[src/rtl/meas_readout_pkg.sv]
// Shared types and constants for the measurement readout SPI slave.
// MEAS_READOUT_CRC8_EN appends a CRC-8 byte to every frame.
package meas_readout_pkg;

   localparam int unsigned TAG_W            = 8;
   localparam int unsigned DATA_W           = 24;
   localparam int unsigned RECORD_WIDTH     = TAG_W + 2 * DATA_W;

   localparam int unsigned STATUS_W         = 8;
   localparam int unsigned STATUS_VALID_BIT = 7;
   localparam int unsigned STATUS_OVF_BIT   = 6;
   localparam int unsigned STATUS_LEVEL_W   = 6;
   localparam int unsigned STATUS_LEVEL_MAX = (1 << STATUS_LEVEL_W) - 1;

   localparam int unsigned BASE_FRAME_BITS  = STATUS_W + RECORD_WIDTH;
`ifdef MEAS_READOUT_CRC8_EN
   localparam int unsigned FRAME_BITS       = BASE_FRAME_BITS + 8;
`else
   localparam int unsigned FRAME_BITS       = BASE_FRAME_BITS;
`endif

   localparam logic [7:0]  CRC8_POLY        = 8'h07;

   // Bit counter saturates well above the longest frame
   localparam int unsigned BIT_CNT_W        = 7;

   typedef enum logic [1:0] {
      IDLE   = 2'd0,
      LOAD   = 2'd1,
      SHIFT  = 2'd2,
      COMMIT = 2'd3
   } state_t;

   typedef struct packed {
      logic [TAG_W-1:0]  tag;
      logic [DATA_W-1:0] data_1;
      logic [DATA_W-1:0] data_2;
   } meas_record_t;

`ifdef MEAS_READOUT_CRC8_EN
   // MSB-first CRC-8, init 0x00, no reflection, no final xor
   function automatic logic [7:0] crc8(input logic [BASE_FRAME_BITS-1:0] data);
      logic [7:0] crc;
      crc = 8'h00;
      for (int i = int'(BASE_FRAME_BITS) - 1; i >= 0; i--) begin
         if (crc[7] ^ data[i]) crc = {crc[6:0], 1'b0} ^ CRC8_POLY;
         else                  crc = {crc[6:0], 1'b0};
      end
      return crc;
   endfunction
`endif

endpackage

[src/rtl/meas_fifo.sv]
// Synchronous show-ahead FIFO; a push is refused whenever full, even alongside a pop.
module meas_fifo #(
   parameter int unsigned WIDTH = 56,
   parameter int unsigned DEPTH = 16
) (
   input  logic                       clk,
   input  logic                       rst,
   input  logic                       push,
   input  logic [WIDTH-1:0]           din,
   input  logic                       pop,
   output logic [WIDTH-1:0]           head,
   output logic                       full,
   output logic                       empty,
   output logic [$clog2(DEPTH):0]     level
);

   localparam int unsigned AW = $clog2(DEPTH);
   localparam int unsigned LW = AW + 1;

   logic [WIDTH-1:0] mem [DEPTH];
   logic [AW-1:0]    wr_ptr;
   logic [AW-1:0]    rd_ptr;
   logic [LW-1:0]    count;
   logic [LW-1:0]    count_nxt;
   logic             push_ok;
   logic             pop_ok;

   assign push_ok = push & ~full;
   assign pop_ok  = pop & ~empty;

   always_comb begin
      count_nxt = count;
      if (push_ok && !pop_ok)      count_nxt = count + LW'(1);
      else if (!push_ok && pop_ok) count_nxt = count - LW'(1);
   end

   // Flags are registered from the next count so they are never glitchy outputs
   always_ff @(posedge clk) begin
      if (rst) begin
         wr_ptr <= '0;
         rd_ptr <= '0;
         count  <= '0;
         full   <= 1'b0;
         empty  <= 1'b1;
      end else begin
         if (push_ok) wr_ptr <= wr_ptr + AW'(1);
         if (pop_ok)  rd_ptr <= rd_ptr + AW'(1);
         count <= count_nxt;
         full  <= (count_nxt == LW'(DEPTH));
         empty <= (count_nxt == LW'(0));
      end
   end

   always_ff @(posedge clk) begin
      if (push_ok) mem[wr_ptr] <= din;
   end

   assign head  = mem[rd_ptr];
   assign level = count;

endmodule

[src/rtl/meas_readout_spi_slave.sv]
// Buffers measurement records and serves one per chip-select frame as a mode-0 SPI slave.
// Define MEAS_READOUT_CRC8_EN to append a CRC-8 byte (72-bit frames).
module meas_readout_spi_slave
   import meas_readout_pkg::*;
#(
   parameter int unsigned DATA_WIDTH = 24,
   parameter int unsigned TAG_WIDTH  = 8,
   parameter int unsigned FIFO_DEPTH = 16
) (
   input  logic                          clk,
   input  logic                          rst,
   input  logic                          wr_valid,
   input  logic [TAG_WIDTH-1:0]          wr_tag,
   input  logic [DATA_WIDTH-1:0]         wr_data_1,
   input  logic [DATA_WIDTH-1:0]         wr_data_2,
   output logic                          full,
   output logic [$clog2(FIFO_DEPTH):0]   level,
   output logic                          overflow,
   input  logic                          host_cs_n,
   input  logic                          host_sck,
   output logic                          host_miso,
   output logic                          host_miso_oe
);

   localparam int unsigned LEVEL_W = $clog2(FIFO_DEPTH) + 1;

   state_t                    state;
   state_t                    state_nxt;

   logic [1:0]                cs_sync;
   logic [1:0]                sck_sync;
   logic                      cs_d;
   logic                      sck_d;
   logic                      cs_hi;
   logic                      cs_fall;
   logic                      sck_rise;
   logic                      sck_fall;

   meas_record_t              wr_rec;
   logic [RECORD_WIDTH-1:0]   fifo_head;
   logic                      fifo_empty;
   logic                      fifo_pop;

   logic [FRAME_BITS-1:0]     shreg;
   logic [BIT_CNT_W-1:0]      bit_cnt;
   logic                      valid_at_load;
   logic                      ovf_at_load;

   logic                      load_c;
   logic                      shift_en_c;
   logic                      commit_c;
   logic                      drop_c;

   logic [STATUS_LEVEL_W-1:0] level_sat;
   logic [STATUS_W-1:0]       status;
   logic [RECORD_WIDTH-1:0]   rec_field;
   logic [BASE_FRAME_BITS-1:0] frame_base;
   logic [FRAME_BITS-1:0]     frame;

   // Two-flop synchronizers plus an edge-detect stage; cs_n idles high
   always_ff @(posedge clk) begin
      if (rst) begin
         cs_sync  <= 2'b11;
         cs_d     <= 1'b1;
         sck_sync <= 2'b00;
         sck_d    <= 1'b0;
      end else begin
         cs_sync  <= {cs_sync[0], host_cs_n};
         cs_d     <= cs_sync[1];
         sck_sync <= {sck_sync[0], host_sck};
         sck_d    <= sck_sync[1];
      end
   end

   assign cs_hi    = cs_sync[1];
   assign cs_fall  = cs_d & ~cs_sync[1];
   assign sck_rise = ~sck_d & sck_sync[1];
   assign sck_fall = sck_d & ~sck_sync[1];

   assign wr_rec = '{tag: wr_tag, data_1: wr_data_1, data_2: wr_data_2};

   meas_fifo #(
      .WIDTH (RECORD_WIDTH),
      .DEPTH (FIFO_DEPTH)
   ) u_fifo (
      .clk   (clk),
      .rst   (rst),
      .push  (wr_valid),
      .din   (wr_rec),
      .pop   (fifo_pop),
      .head  (fifo_head),
      .full  (full),
      .empty (fifo_empty),
      .level (level)
   );

   // Frame image as it would be loaded this cycle
   assign level_sat  = (32'(level) > 32'(STATUS_LEVEL_MAX)) ? STATUS_LEVEL_W'(STATUS_LEVEL_MAX)
                                                           : STATUS_LEVEL_W'(level);
   assign status     = {~fifo_empty, overflow, level_sat};
   assign rec_field  = fifo_empty ? '0 : fifo_head;
   assign frame_base = {status, rec_field};
`ifdef MEAS_READOUT_CRC8_EN
   assign frame      = {frame_base, crc8(frame_base)};
`else
   assign frame      = frame_base;
`endif

   always_ff @(posedge clk) begin
      if (rst) state <= IDLE;
      else     state <= state_nxt;
   end

   always_comb begin
      state_nxt = state;
      unique case (state)
         IDLE:    if (cs_fall) state_nxt = LOAD;
         LOAD:    state_nxt = SHIFT;
         SHIFT:   if (cs_hi) state_nxt = (bit_cnt == BIT_CNT_W'(FRAME_BITS)) ? COMMIT : IDLE;
         COMMIT:  state_nxt = IDLE;
         default: state_nxt = IDLE;
      endcase
   end

   always_comb begin
      load_c     = 1'b0;
      shift_en_c = 1'b0;
      commit_c   = 1'b0;
      unique case (state)
         LOAD:    load_c     = 1'b1;
         SHIFT:   shift_en_c = ~cs_hi;
         COMMIT:  commit_c   = 1'b1;
         default: ;
      endcase
   end

   assign fifo_pop = commit_c & valid_at_load;
   assign drop_c   = wr_valid & full;

   // A drop in the commit cycle keeps overflow set even if it was reported
   always_ff @(posedge clk) begin
      if (rst) begin
         overflow <= 1'b0;
      end else if (drop_c) begin
         overflow <= 1'b1;
      end else if (commit_c && ovf_at_load) begin
         overflow <= 1'b0;
      end
   end

   // Shift datapath: present on sck fall, count on sck rise, quiet whenever deselected
   always_ff @(posedge clk) begin
      if (rst) begin
         shreg         <= '0;
         bit_cnt       <= '0;
         valid_at_load <= 1'b0;
         ovf_at_load   <= 1'b0;
         host_miso     <= 1'b0;
         host_miso_oe  <= 1'b0;
      end else if (load_c) begin
         shreg         <= frame;
         bit_cnt       <= '0;
         valid_at_load <= ~fifo_empty;
         ovf_at_load   <= overflow;
         host_miso     <= frame[FRAME_BITS-1];
         host_miso_oe  <= 1'b1;
      end else if (shift_en_c) begin
         if (sck_fall) begin
            shreg     <= {shreg[FRAME_BITS-2:0], 1'b0};
            host_miso <= shreg[FRAME_BITS-2];
         end
         if (sck_rise && (bit_cnt != '1)) bit_cnt <= bit_cnt + BIT_CNT_W'(1);
      end else begin
         host_miso    <= 1'b0;
         host_miso_oe <= 1'b0;
      end
   end

endmodule
[config.mk]
export PLATFORM = asap7
export DESIGN_NAME = meas_readout_spi_slave
export DESIGN_NICKNAME = d
export VERILOG_FILES = /design/src/rtl/meas_readout_pkg.sv /design/src/rtl/meas_fifo.sv /design/src/rtl/meas_readout_spi_slave.sv
export SDC_FILE = /design/constraint.sdc
export NUM_CORES = 1
export LEC_CHECK = 0
export ABC_CLOCK_PERIOD_IN_PS = 240
export CELL_PAD_IN_SITES_DETAIL_PLACEMENT = 1
export CELL_PAD_IN_SITES_GLOBAL_PLACEMENT = 2
export CORE_MARGIN = 1
export CORE_UTILIZATION = 40
export CORNER = TC
export CTS_BUF_LIST = BUFx8_ASAP7_75t_R
export CTS_CLUSTER_DIAMETER = 20
export DETAILED_ROUTE_END_ITERATION = 7
export DONT_BUFFER_PORTS = 1
export GPL_ROUTABILITY_DRIVEN = 0
export PLACE_DENSITY = 0.9
export SLEW_MARGIN = 20
export SYNTH_ARGS = -nofsm -noshare
export SYNTH_HDL_FRONTEND = slang
export SYNTH_SLANG_ARGS = --single-unit
[constraint.sdc]
# times in ps, capacitances in fF
create_clock -name clk -period 240 [get_ports clk]
set_input_delay 24 -clock clk [delete_from_list [all_inputs] [get_ports clk]]
set_output_delay 24 -clock clk [all_outputs]
set_load 5 [all_outputs]
==> metrics.md, run 1 <==
| Metric | Value |
|---|---|
| Wire length of the first global-routing pass | `25,320 µm` |
| Worst path most repeated cell | `BUFx12f` |
| GRT Resource Usage Total | `0.1122` |
| Areal power density over the cells | `15,770 nW/µm²` |
| Deepest clock path buffer count | `3` |
| Synth async-reset ratio | `0` |
| Share of layout cells above drive strength 1 | `0.3092` |
| Cell with the biggest individual delay on the critical path | `DFFHQNx3` |
| Nets | `5,392` |
| Setup crit end kind | `register` |
| Unrepaired setup endpoints after global routing | `yes` |
| CP Cell Sequence | `BUFx4f, BUFx12f, BUFx12f, OR2x2, OA211x2, AOI211x1, OR4x1, AO32x1` |
| Final WS setup | `-73.32 ps` |
| Number of failing hold endpoints at the final stage | `0` |
| Count of TritonRoute iterations in the first routing pass | `7` |
| Synth Net Count | `4,990` |
| CTS Sinks | `998` |
| Worst hold slack | `15.20 ps` |
| Clock tree from TritonCTS | `built` |
| Number of pins exceeding their max-slew limit in the final report | `0` |
| Core Box Area | `1605 µm²` |
| Largest incremental delay on the critical path | `77 ps` |
| Initial core utilization | `0.4034` |
| Worst setup SP type | `register` |
| Top cell type's share of synthesized area | `0.4494` |
| Max capacitance violation total | `0` |
| Port bufs | `0` |
| Violations in the final reports | `setup timing` |
| Worst path top cell family by delay | `buffers and inverters` |
| Clock transition time at the flip-flop clock pins of the worst setup and hold paths | `17 ps` |
| Vertical die dimension | `42.24 µm` |
| Total of fill cells in the finished design | `9,555` |
| Peak fanout along the critical path | `18` |
| Via count of the first global-routing pass | `43.36k` |
| Number of antenna cells inserted | `0` |
| Routed vias/inst | `8.192` |
| DRC Markers | `0` |
| DR WL M3 | `8784 µm` |
| Top post-synthesis cells by area | `DFFHQNx1, AO21x1, NOR2x1` |
| Share of the core filled with cells in the final layout | `0.4686` |
| Largest net degree at the start of global routing | `58` |
| Number of buffers added by the clock tree synthesis step | `116` |
| Worst path arrival time | `402 ps` |
| Wire length per cell after detailed routing | `3.055 µm` |
| Area added between synthesis and finish | `16.16%` |
| Minimum clock period | `313.3 ps` |
| Count of antenna-violating nets left after detailed routing | `0` |
| Insertion delay of the later-clocked pin in the worst-skew pair | `107 ps` |
| Worst setup path category | `reg2reg` |
| Share of the cycle needed by the critical path after routing | `1.306` |
| Clock root buffer master | `BUFx8` |
| Average cell area after synthesis | `0.1314 µm²` |
| Most common flop cell mapped by yosys | `DFFHQNx1` |
| Routed length on M4 | `1762 µm` |
| Outcome | `complete, but fails checks` |
| Number of buffers and inverters on the critical path | `3` |
| Initial DRC Count | `896` |
| Peak VDD IR | `0.006127 V` |
| Number of flip-flops and latches in the synthesized netlist | `998` |
| Class of the worst hold path | `in2reg` |
| Detailed placement HPWL | `10,030 µm` |
| CP Data Required Time | `328 ps` |
| Share of the yosys chip area belonging to registers | `0.4494` |
| Total standard cell area after synthesis | `647.6 µm²` |
| Maximum clock rate | `3.192 GHz` |
| Tightest slew margin relative to the limit | `0.6212` |
| Wire length after detailed routing | `17,650 µm` |
| Slew of the pin with the lowest slew margin | `121.2 ps` |
| Setup-violating endpoint count in the final report | `986` |
| Width of the die | `42.24 µm` |
| Yosys synthesis warning count | `1` |
| Area of the die | `1784 µm²` |
| Static Leakage | `819.2 nW` |
| Via total after detailed routing | `47.34k` |
| Post-synth cell types | `39` |
| Syn Inst Count | `4,929` |
| Cell type with the largest total area after synthesis | `DFFHQNx1` |
| Number of standard-cell rows in the floorplan | `148` |
| DRT M2 WL | `6753 µm` |
| Number of I/O pins | `70` |
| Total congestion overflow | `0` |
| H-tree levels | `3` |
| Clock Skews | `8.997 ps` |
| Total power | `11.86 mW` |
per-stage QoR:
stage	cells	TNS, ps	setup WS [ps]	area [µm²]
after global placement	5191	-15321	-73.98	669.0
final	5779	-29450	-73.32	752.3
after CTS	5740	-17221	-64.21	741.3
after detailed placement	5191	-16974	-77.27	669.0
after floorplan	4929	-1631	-24.81	662.4
after global routing	5779	-34499	-78.88	752.3
layout make-up:
cell class / count / area (µm²) / share of cell area
clock inverters: 61 / 4.053 / 0.005388
inverters: 272 / 12.48 / 0.01659
multi-input cells: 3201 / 317.9 / 0.4226
repair buffers: 741 / 92.34 / 0.1227
well taps: 371 / 10.82 / 0.01438
clock buffers: 134 / 23.44 / 0.03117
repair inverters: 1 / 0.08748 / 0.0001163
flip-flops and latches: 998 / 291.1 / 0.3870
metal layers:
layer / vias up / GRT usage / part of all wire
M1: 17471 / - / -
M2: 26809 / 0.2698 / 0.38
M3: 2760 / 0.2374 / 0.50
M4: 299 / 0.01865 / 0.10
M5: 0 / 0.01718 / 0.020
M6: 0 / 0 / 0
M7: - / 0 / 0
flip-flops by register name (all words and copies together), names as in the netlist, named ones only:
signal / cells
shreg: 63
cs_sync: 2
cs_d: 1
u_fifo.level: 5
bit_cnt: 7
host_miso: 1
overflow: 1
u_fifo.full: 1
u_fifo.rd_ptr: 4
ovf_at_load: 1
host_miso_oe: 1
sck_sync: 2
u_fifo.mem: 896
u_fifo.wr_ptr: 4
valid_at_load: 1
state: 2
u_fifo.empty: 1
sck_d: 1
cells in the mapped netlist, types with 5 or more instances:
cell type and instances:
AND3x1 19, OA211x2 342, AO21x1 997, OA21x2 28
INVx1 269, NOR2x1 912, OR3x1 8, OA22x2 5
NAND2x1 280, AO32x1 58, AND4x1 19, OAI22x1 56
BUFx2 350, BUFx4f 18, BUFx6f 16, AND2x2 127
BUFx3 74, OR4x1 120, DFFHQNx1 998, AOI211x1 98
OR2x2 101, XNOR2x2 5
final timing paths:
kind,endpoint,start,depth (start not counted),slack [ps]
max,shreg[19],register,8,-73
min,u_fifo.mem[14][28],wr_data_1[4],5,15
max reg2reg,shreg[19],register,8,-73
min reg2reg,bit_cnt[6],bit_cnt[6],1,59
layout by cell type, fill, tap and decap left out, drive strengths merged, types with 58 or more instances in the layout:
cell type / netlist / layout
NAND2: 281 / 281
AO21: 997 / 997
AO32: 58 / 58
DFFHQN: 998 / 998
AND2: 129 / 130
AOI211: 98 / 98
NOR2: 912 / 912
OA211: 342 / 342
BUF: 459 / 875
OR4: 120 / 120
OR2: 101 / 101
INV: 272 / 330
timing repair:
action	in CTS	in global routing
endpoints found under the setup margin	979	972
setup buffers	46	24
cloned	51	21
pin swaps	36	58
hold endpoints to repair	997	0
hold buffers	258	0
gates resized for setup	278	143
tightest hold or removal path, delay by kind of cell:
family	cells	cell delay [ps]
buffers and inverters	4	81
AO/OA/AOI/OAI	1	29
power by group:
group          switching (mW)  leakage (nW)  internal [mW]  total (mW)
Sequential              0.482           218           5.97        6.46
Combinational           0.650           566           1.01        1.66
Clock                    1.80          34.8           1.94        3.74
logic make-up after synthesis:
family / after synthesis / synth area share
AO/OA/AOI/OAI: 1595 / 0.2537
AND/OR/NAND/NOR: 1596 / 0.2196
buffers and inverters: 731 / 0.07515
XOR/XNOR: 9 / 0.002229
flip-flops: 998 / 0.4494
Note: power is estimated with default switching activity, not from simulation.
==> run 2, diff against run 1 <==
- ABC_CLOCK_PERIOD_IN_PS: 240 -> 400
- CORE_UTILIZATION: 40 -> 45
- HOLD_SLACK_MARGIN: unset -> 3.0
- PLACE_DENSITY: 0.9 -> 0.94
- clock period: 240 -> 400 ps (I/O delays scaled with it)
==> run 2 against run 1 <==
The flow now finishes without violations. Design area shrank 8.4%. Register-to-register slack gained 110 ps. Clock power shrank 37%. Worst hold slack lost 0.52 ps. Critical path depth shrank 1. Final cell count shrank 5.3%. Clock skew shrank 0.35 ps. Non-clock buffer count shrank 298. Sequential cell count is the same. Setup slack gained 110 ps. Die area shrank 11%.
==> metrics.md, run 2 (synthesis results as in run 1) <==
| Metric | Value |
|---|---|
| Most used cells in the layout excluding fill and tap cells | `AO21x1, DFFHQNx1, NOR2x1 (unchanged)` |
| Registers with the most flip-flops | `u_fifo.mem: 896 flops, shreg: 63 flops, bit_cnt: 7 flops (unchanged)` |
| Wire length after detailed routing | `15,420 µm (was 17,650 µm)` |
| Commonest non-fill, non-tap cell in the layout | `AO21x1 (unchanged)` |
| Static Leakage | `652.7 nW (was 819.2 nW)` |
| Setup crit end kind | `register (unchanged)` |
| Insertion delay of the later-clocked pin in the worst-skew pair | `105 ps (was 107 ps)` |
| H-tree levels | `3 (unchanged)` |
| Cell with the biggest individual delay on the critical path | `DFFHQNx3 (unchanged)` |
| Number of buffers and inverters on the critical path | `2 (was 3)` |
| Worst path top cell family by delay | `flip-flops (was buffers and inverters)` |
| Total power | `7.143 mW (was 11.86 mW)` |
| Count of antenna-violating nets left after detailed routing | `0 (unchanged)` |
| Clock tree from TritonCTS | `built (unchanged)` |
| DRC Markers | `0 (unchanged)` |
| Number of buffers added by the clock tree synthesis step | `116 (unchanged)` |
| Worst setup slack before clock tree synthesis | `59.72 ps (was -77.27 ps)` |
| CP Cell Sequence | `BUFx6f, BUFx6f, OR2x2, OA211x2, AOI211x1, OR4x1, AO32x1 (was BUFx4f, BUFx12f, BUFx12f, OR2x2, OA211x2, AOI211x1, OR4x1, AO32x1)` |
| Total congestion overflow | `0 (unchanged)` |
| Number of I/O pins | `70 (unchanged)` |
| Wire length per cell after detailed routing | `2.818 µm (was 3.055 µm)` |
| Max capacitance violation total | `0 (unchanged)` |
| Nets | `5,092 (was 5,392)` |
| Worst setup path category | `reg2reg (unchanged)` |
| Minimum clock period | `361.2 ps (was 313.3 ps)` |
| Number of antenna cells inserted | `0 (unchanged)` |
| Total of fill cells in the finished design | `9,027 (was 9,555)` |
| Maximum clock rate | `2.769 GHz (was 3.192 GHz)` |
| Crit. path cell count | `7 (was 8)` |
| Number of pins exceeding their max-slew limit in the final report | `0 (unchanged)` |
| Areal power density over the cells | `10,360 nW/µm² (was 15,770 nW/µm²)` |
| Final WS setup | `38.84 ps (was -73.32 ps)` |
| CP Data Required Time | `487 ps (was 328 ps)` |
| Via total after detailed routing | `44.44k (was 47.34k)` |
| Largest incremental delay on the critical path | `89 ps (was 77 ps)` |
| Largest net degree at the start of global routing | `85 (was 58)` |
| GRT Resource Usage Total | `0.1132 (was 0.1122)` |
| Port bufs | `0 (unchanged)` |
| Share of the cycle needed by the critical path after routing | `0.9029 (was 1.306)` |
| Outcome | `complete, no violations (was complete, but fails checks)` |
| Cell count of the worst hold path | `5 (unchanged)` |
| Number of failing hold endpoints at the final stage | `0 (unchanged)` |
| Slew of the pin with the lowest slew margin | `207.9 ps (was 121.2 ps)` |
| Number of flip-flops under the largest register name | `896 (unchanged)` |
| Setup-violating endpoint count in the final report | `0 (was 986)` |
| Worst path most repeated cell | `BUFx6f (was BUFx12f)` |
| Vertical die dimension | `39.94 µm (was 42.24 µm)` |
| Core Box Area | `1433 µm² (was 1605 µm²)` |
| Worst path arrival time | `448 ps (was 402 ps)` |
| Share of layout cells above drive strength 1 | `0.2401 (was 0.3092)` |
| Register containing the most flip-flops in the final layout | `u_fifo.mem (unchanged)` |
| Clock Skews | `8.646 ps (was 8.997 ps)` |
| Class of the worst hold path | `in2reg (unchanged)` |
| Initial DRC Count | `1,063 (was 896)` |
| Via count of the first global-routing pass | `41.51k (was 43.36k)` |
| Post-CTS sizing | `0 (was 278)` |
| Unrepaired setup endpoints after global routing | `no (was yes)` |
| Peak VDD IR | `0.004907 V (was 0.006127 V)` |
| Worst setup SP type | `register (unchanged)` |
| Area taken by multi-input logic gates | `307.9 µm² (was 317.9 µm²)` |
| Reg2reg path depth | `7 (was 8)` |
| Width of the die | `39.94 µm (was 42.24 µm)` |
| Number of standard-cell rows in the floorplan | `140 (was 148)` |
| Detailed placement HPWL | `8161 µm (was 10,030 µm)` |
| Tightest slew margin relative to the limit | `0.3503 (was 0.6212)` |
| Wire length of the first global-routing pass | `23,290 µm (was 25,320 µm)` |
| CTS Sinks | `998 (unchanged)` |
| Area of the die | `1595 µm² (was 1784 µm²)` |
| Count of TritonRoute iterations in the first routing pass | `4 (was 7)` |
| Initial core utilization | `0.4520 (was 0.4034)` |
| Deepest clock path buffer count | `3 (unchanged)` |
| Clock transition time at the flip-flop clock pins of the worst setup and hold paths | `15 ps (was 17 ps)` |
| Area taken by flip-flops and latches | `291.1 µm² (about the same)` |
| Area added between synthesis and finish | `6.439% (was 16.16%)` |
| Setup TNS | `0 ps (was -29,450 ps)` |
| Clock root buffer master | `BUFx8 (unchanged)` |
| Routed vias/inst | `8.120 (was 8.192)` |
| Peak fanout along the critical path | `50 (was 18)` |
==> run 2: cell types whose count changed in the layout (fill, tap and decap cells not counted), moves of 9 or more <==
cell	previous run	this run
BUFx3	174	32
BUFx2	257	345
BUFx4f	26	0
AND2x2	115	127
NOR2x2	126	0
BUFx8	134	148
NAND2x2	12	1
BUFx12f	96	0
AND2x4	11	2
NOR2x1	786	912
BUFx6f	162	51
NAND2x1	269	280
==> run 2: metrics by stage <==
step | std cells | hold slack (ps) | cell area [µm²] | utilization
CTS | 5472 | 3.110 | 689.3 | 0.4810
floorplan | 4929 | 45.68 | 647.6 | -
detailed placement | 4919 | 37.89 | 635.2 | 0.4433
global placement | 4919 | 37.38 | 635.2 | 0.4433
global route | 5473 | 4.798 | 689.3 | 0.4811
finish | 5473 | 14.68 | 689.3 | 0.4811
==> run 2: metal layers <==
metal / vias up / global-route usage / routed length (µm)
M2: 25151 / 0.2720 / 6071
M3: 2147 / 0.2407 / 7711
M7: - / 0 / 0
M6: 0 / 0 / 0
M1: 16884 / - / -
M5: 0 / 0.01735 / 304
M4: 259 / 0.01835 / 1333
==> run 2: cell type report <==
type                            instances  area share
Multi-Input combinational cell       3200      0.4467
Sequential cell                       998      0.4223
Timing Repair Buffer                  443     0.05645
Clock buffer                          148     0.03756
Inverter                              272     0.01760
Tap cell                              351     0.01485
Clock inverter                         61    0.004505
==> run 2: report_power, final <==
part	total [mW]	internal, mW	switching [mW]
clock network	2.34	1.28	1.07
registers	3.85	3.58	0.263
logic	0.953	0.574	0.378
==> run 2: worst register-to-register path, stage by stage (launching register included) <==
cell      delay [ps]
DFFHQNx3          89
BUFx6f            41
BUFx6f            41
OR2x2             74
OA211x2           38
AOI211x1          15
OR4x1             23
AO32x1            24
==> run 2: path summary, 6_finish.rpt <==
path / from / end / slack, ps
max: register / shreg[17] / 39
min: wr_data_2[22] / u_fifo.mem[2][22] / 15
max reg2reg: register / shreg[17] / 39
min reg2reg: cs_sync[0] / cs_sync[1] / 48
==> run 2: repair_timing <==
item	CTS	global route
setup buffers	0	0
endpoints found under the setup margin	0	0
hold buffers	344	1
endpoints found under the hold margin	921	1
==> run 3, diff against run 2 <==
- BUFFER_PORTS_ARGS: unset -> -buffer_cell BUFx2_ASAP7_75t_R
- DONT_BUFFER_PORTS: 1 -> unset
- PLACE_DENSITY: 0.94 -> 0.95
==> run 3 against run 2 <==
Global-route usage down 0.18 points. Power down 1.2%. Worst hold slack worse by 0.68 ps. Count of clock-buffer cells in the layout down 7. Final cell count down 2.3%. Sequential cell count unchanged. Maximum frequency down 6.4%. Sequential power about the same. Die area unchanged. Routed wire length down 1.0%. Critical endpoint is now shreg[18]. Highest routed layer unchanged.
==> metrics.md, run 3 (synthesis results as in run 1) <==
| Metric | Value |
|---|---|
| Outcome | `complete, no violations (unchanged)` |
| Final cell count without fillers | `5,349 (was 5,473)` |
| Share of layout cells above drive strength 1 | `0.2211 (was 0.2401)` |
| Number of failing hold endpoints at the final stage | `0 (unchanged)` |
| Share of the cycle needed by the critical path after routing | `0.9643 (was 0.9029)` |
| Count of antenna-violating nets left after detailed routing | `0 (unchanged)` |
| Registers with the most flip-flops | `u_fifo.mem: 896 flops, shreg: 63 flops, bit_cnt: 7 flops (unchanged)` |
| Largest net degree at the start of global routing | `114 (was 85)` |
| Routed length on M4 | `1420 µm (was 1333 µm)` |
| Wire length of the first global-routing pass | `22,890 µm (was 23,290 µm)` |
| Number of buffers and inverters on the critical path | `1 (was 2)` |
| Minimum clock period | `385.7 ps (was 361.2 ps)` |
| Number of buffers added by the clock tree synthesis step | `119 (was 116)` |
| Peak fanout along the critical path | `35 (was 50)` |
| Cell with the biggest individual delay on the critical path | `AND2x2 (was DFFHQNx3)` |
| Static Leakage | `641.1 nW (was 652.7 nW)` |
| Number of antenna cells inserted | `0 (unchanged)` |
| Setup crit end kind | `register (unchanged)` |
| Hold path endpoint | `u_fifo.mem[7][41] (was u_fifo.mem[2][22])` |
| Setup-violating endpoint count in the final report | `0 (unchanged)` |
| Count of TritonRoute iterations in the first routing pass | `4 (unchanged)` |
| # Post-CTS Setup Buffers | `0 (unchanged)` |
| Core Box Area | `1433 µm² (unchanged)` |
| Startpoint of the worst hold path | `wr_data_1[17] (was wr_data_2[22])` |
| Port bufs | `69 (was 0)` |
| Vertical die dimension | `39.94 µm (unchanged)` |
| Clock root buffer master | `BUFx8 (unchanged)` |
| Detailed placement HPWL | `8165 µm (was 8161 µm)` |
| DR WL M3 | `7445 µm (was 7711 µm)` |
| Number of flip-flops under the largest register name | `896 (unchanged)` |
| Share of the core filled with cells in the final layout | `0.4743 (was 0.4811)` |
| Initial DRC Count | `997 (was 1,063)` |
| Worst hold slack | `14.00 ps (was 14.68 ps)` |
| Areal power density over the cells | `10,380 nW/µm² (was 10,360 nW/µm²)` |
| Worst path arrival time | `479 ps (was 448 ps)` |
| Initial core utilization | `0.4520 (unchanged)` |
| DRC Markers | `0 (unchanged)` |
| Maximum clock rate | `2.593 GHz (was 2.769 GHz)` |
| Wire length after detailed routing | `15,270 µm (was 15,420 µm)` |
| Number of I/O pins | `70 (unchanged)` |
| CTS Sinks | `998 (unchanged)` |
| Total of fill cells in the finished design | `8,874 (was 9,027)` |
| Total power | `7.056 mW (was 7.143 mW)` |
| Number of pins exceeding their max-slew limit in the final report | `0 (unchanged)` |
| Area of the die | `1595 µm² (unchanged)` |
| Worst setup slack for register-to-register paths | `14 ps (was 39 ps)` |
| Worst setup path category | `reg2reg (unchanged)` |
| Slew of the pin with the lowest slew margin | `232.1 ps (was 207.9 ps)` |
| GRT Resource Usage Total | `0.1115 (was 0.1132)` |
| Area added between synthesis and finish | `4.951% (was 6.439%)` |
| Peak VDD IR | `0.004302 V (was 0.004907 V)` |
| Clock transition time at the flip-flop clock pins of the worst setup and hold paths | `15 ps (about the same)` |
| Routed vias/inst | `8.234 (was 8.120)` |
| Capturing point of the worst reg2reg path | `shreg[18] (was shreg[17])` |
| Via count of the first global-routing pass | `41.06k (was 41.51k)` |
| Dpl cells | `4,991 (was 4,919)` |
| Register containing the most flip-flops in the final layout | `u_fifo.mem (unchanged)` |
| CP Cell Sequence | `BUFx3, AND2x2, OA211x2, OR4x1, AO32x1 (was BUFx6f, BUFx6f, OR2x2, OA211x2, AOI211x1, OR4x1, AO32x1)` |
| Unrepaired setup endpoints after global routing | `no (unchanged)` |
| Worst setup SP type | `register (unchanged)` |
| Class of the worst hold path | `in2reg (unchanged)` |
| Largest incremental delay on the critical path | `92 ps (was 89 ps)` |
| Width of the die | `39.94 µm (unchanged)` |
| Number of standard-cell rows in the floorplan | `140 (unchanged)` |
| Commonest non-fill, non-tap cell in the layout | `AO21x1 (unchanged)` |
| CP Data Required Time | `494 ps (was 487 ps)` |
| Cell count of the worst hold path | `4 (was 5)` |
| DRT M2 WL | `6084 µm (was 6071 µm)` |
| Worst path top cell family by delay | `simple AND/OR/NAND/NOR gates (was flip-flops)` |
| Setup TNS | `0 ps (unchanged)` |
| Clock tree from TritonCTS | `built (unchanged)` |
| Most used cells in the layout excluding fill and tap cells | `AO21x1, DFFHQNx1, NOR2x1 (unchanged)` |
| Deepest clock path buffer count | `3 (unchanged)` |
| Reg2reg path depth | `5 (was 7)` |
| Tightest slew margin relative to the limit | `0.2746 (was 0.3503)` |
| H-tree levels | `3 (unchanged)` |
| Wire length per cell after detailed routing | `2.854 µm (was 2.818 µm)` |
| Nets | `4,970 (was 5,092)` |
| Total congestion overflow | `0 (unchanged)` |
| Insertion delay of the later-clocked pin in the worst-skew pair | `107 ps (was 105 ps)` |
| Max capacitance violation total | `0 (unchanged)` |
| Via total after detailed routing | `44.05k (was 44.44k)` |
| Clock Skews | `9.706 ps (was 8.646 ps)` |
## run 3: how the worst max path moves through the flow
stage	slack, ps	depth (start not counted)	startpoint	end
after detailed placement	34	5	register	shreg[13]
after global routing	14	5	register	shreg[19]
after CTS	25	5	register	shreg[28]
after floorplan	127	6	state[1]	register
final	14	5	register	shreg[18]
after global placement	37	5	register	shreg[28]
## run 3: final cells by class
type,instances,area [µm²],share of cell area
multi-input combinational,3200,307.9,0.4531
sequential,998,291.1,0.4283
timing repair buffer,318,29.55,0.04348
clock buffer,141,24.67,0.03630
inverter,272,12.13,0.01785
tap,351,10.24,0.01506
clock inverter,69,4.053,0.005963
## run 3: worst register-to-register path, stage delays in order, from the launching register on
cell	delay, ps
DFFHQNx2	76
BUFx3	42
AND2x2	93
OA211x2	93
OR4x1	38
AO32x1	33
## run 3: repair_timing
item | 4_1_cts | 5_1_grt
hold buffers | 148 | 0
endpoints found under the hold margin | 925 | 0
gates resized for setup | 0 | 0
## run 3: routing by layer
metal  part of all wire  up-vias  global-route usage
M7                    0        -                   0
M6                    0        0                   0
M3                 0.49     2247              0.2312
M4                0.093      255             0.02103
M5                0.021        0             0.01835
M1                    -    16638                   -
M2                 0.40    24905              0.2709
## run 3: power by group
part | total (mW) | internal (mW) | switching, mW
registers | 3.85 | 3.59 | 0.260
clock network | 2.30 | 1.23 | 1.08
logic | 0.909 | 0.546 | 0.362
## run 3: through the flow
| stage | setup WS (ps) | instance area, µm² |
|---|---|---|
| 2_1_floorplan | 127.2 | 647.6 |
| 3_3_place_gp | 37.04 | 640.2 |
| 3_5_place_dp | 34.05 | 640.2 |
| 4_1_cts | 25.09 | 679.7 |
| 5_1_grt | 13.75 | 679.7 |
| 6_report | 14.28 | 679.7 |
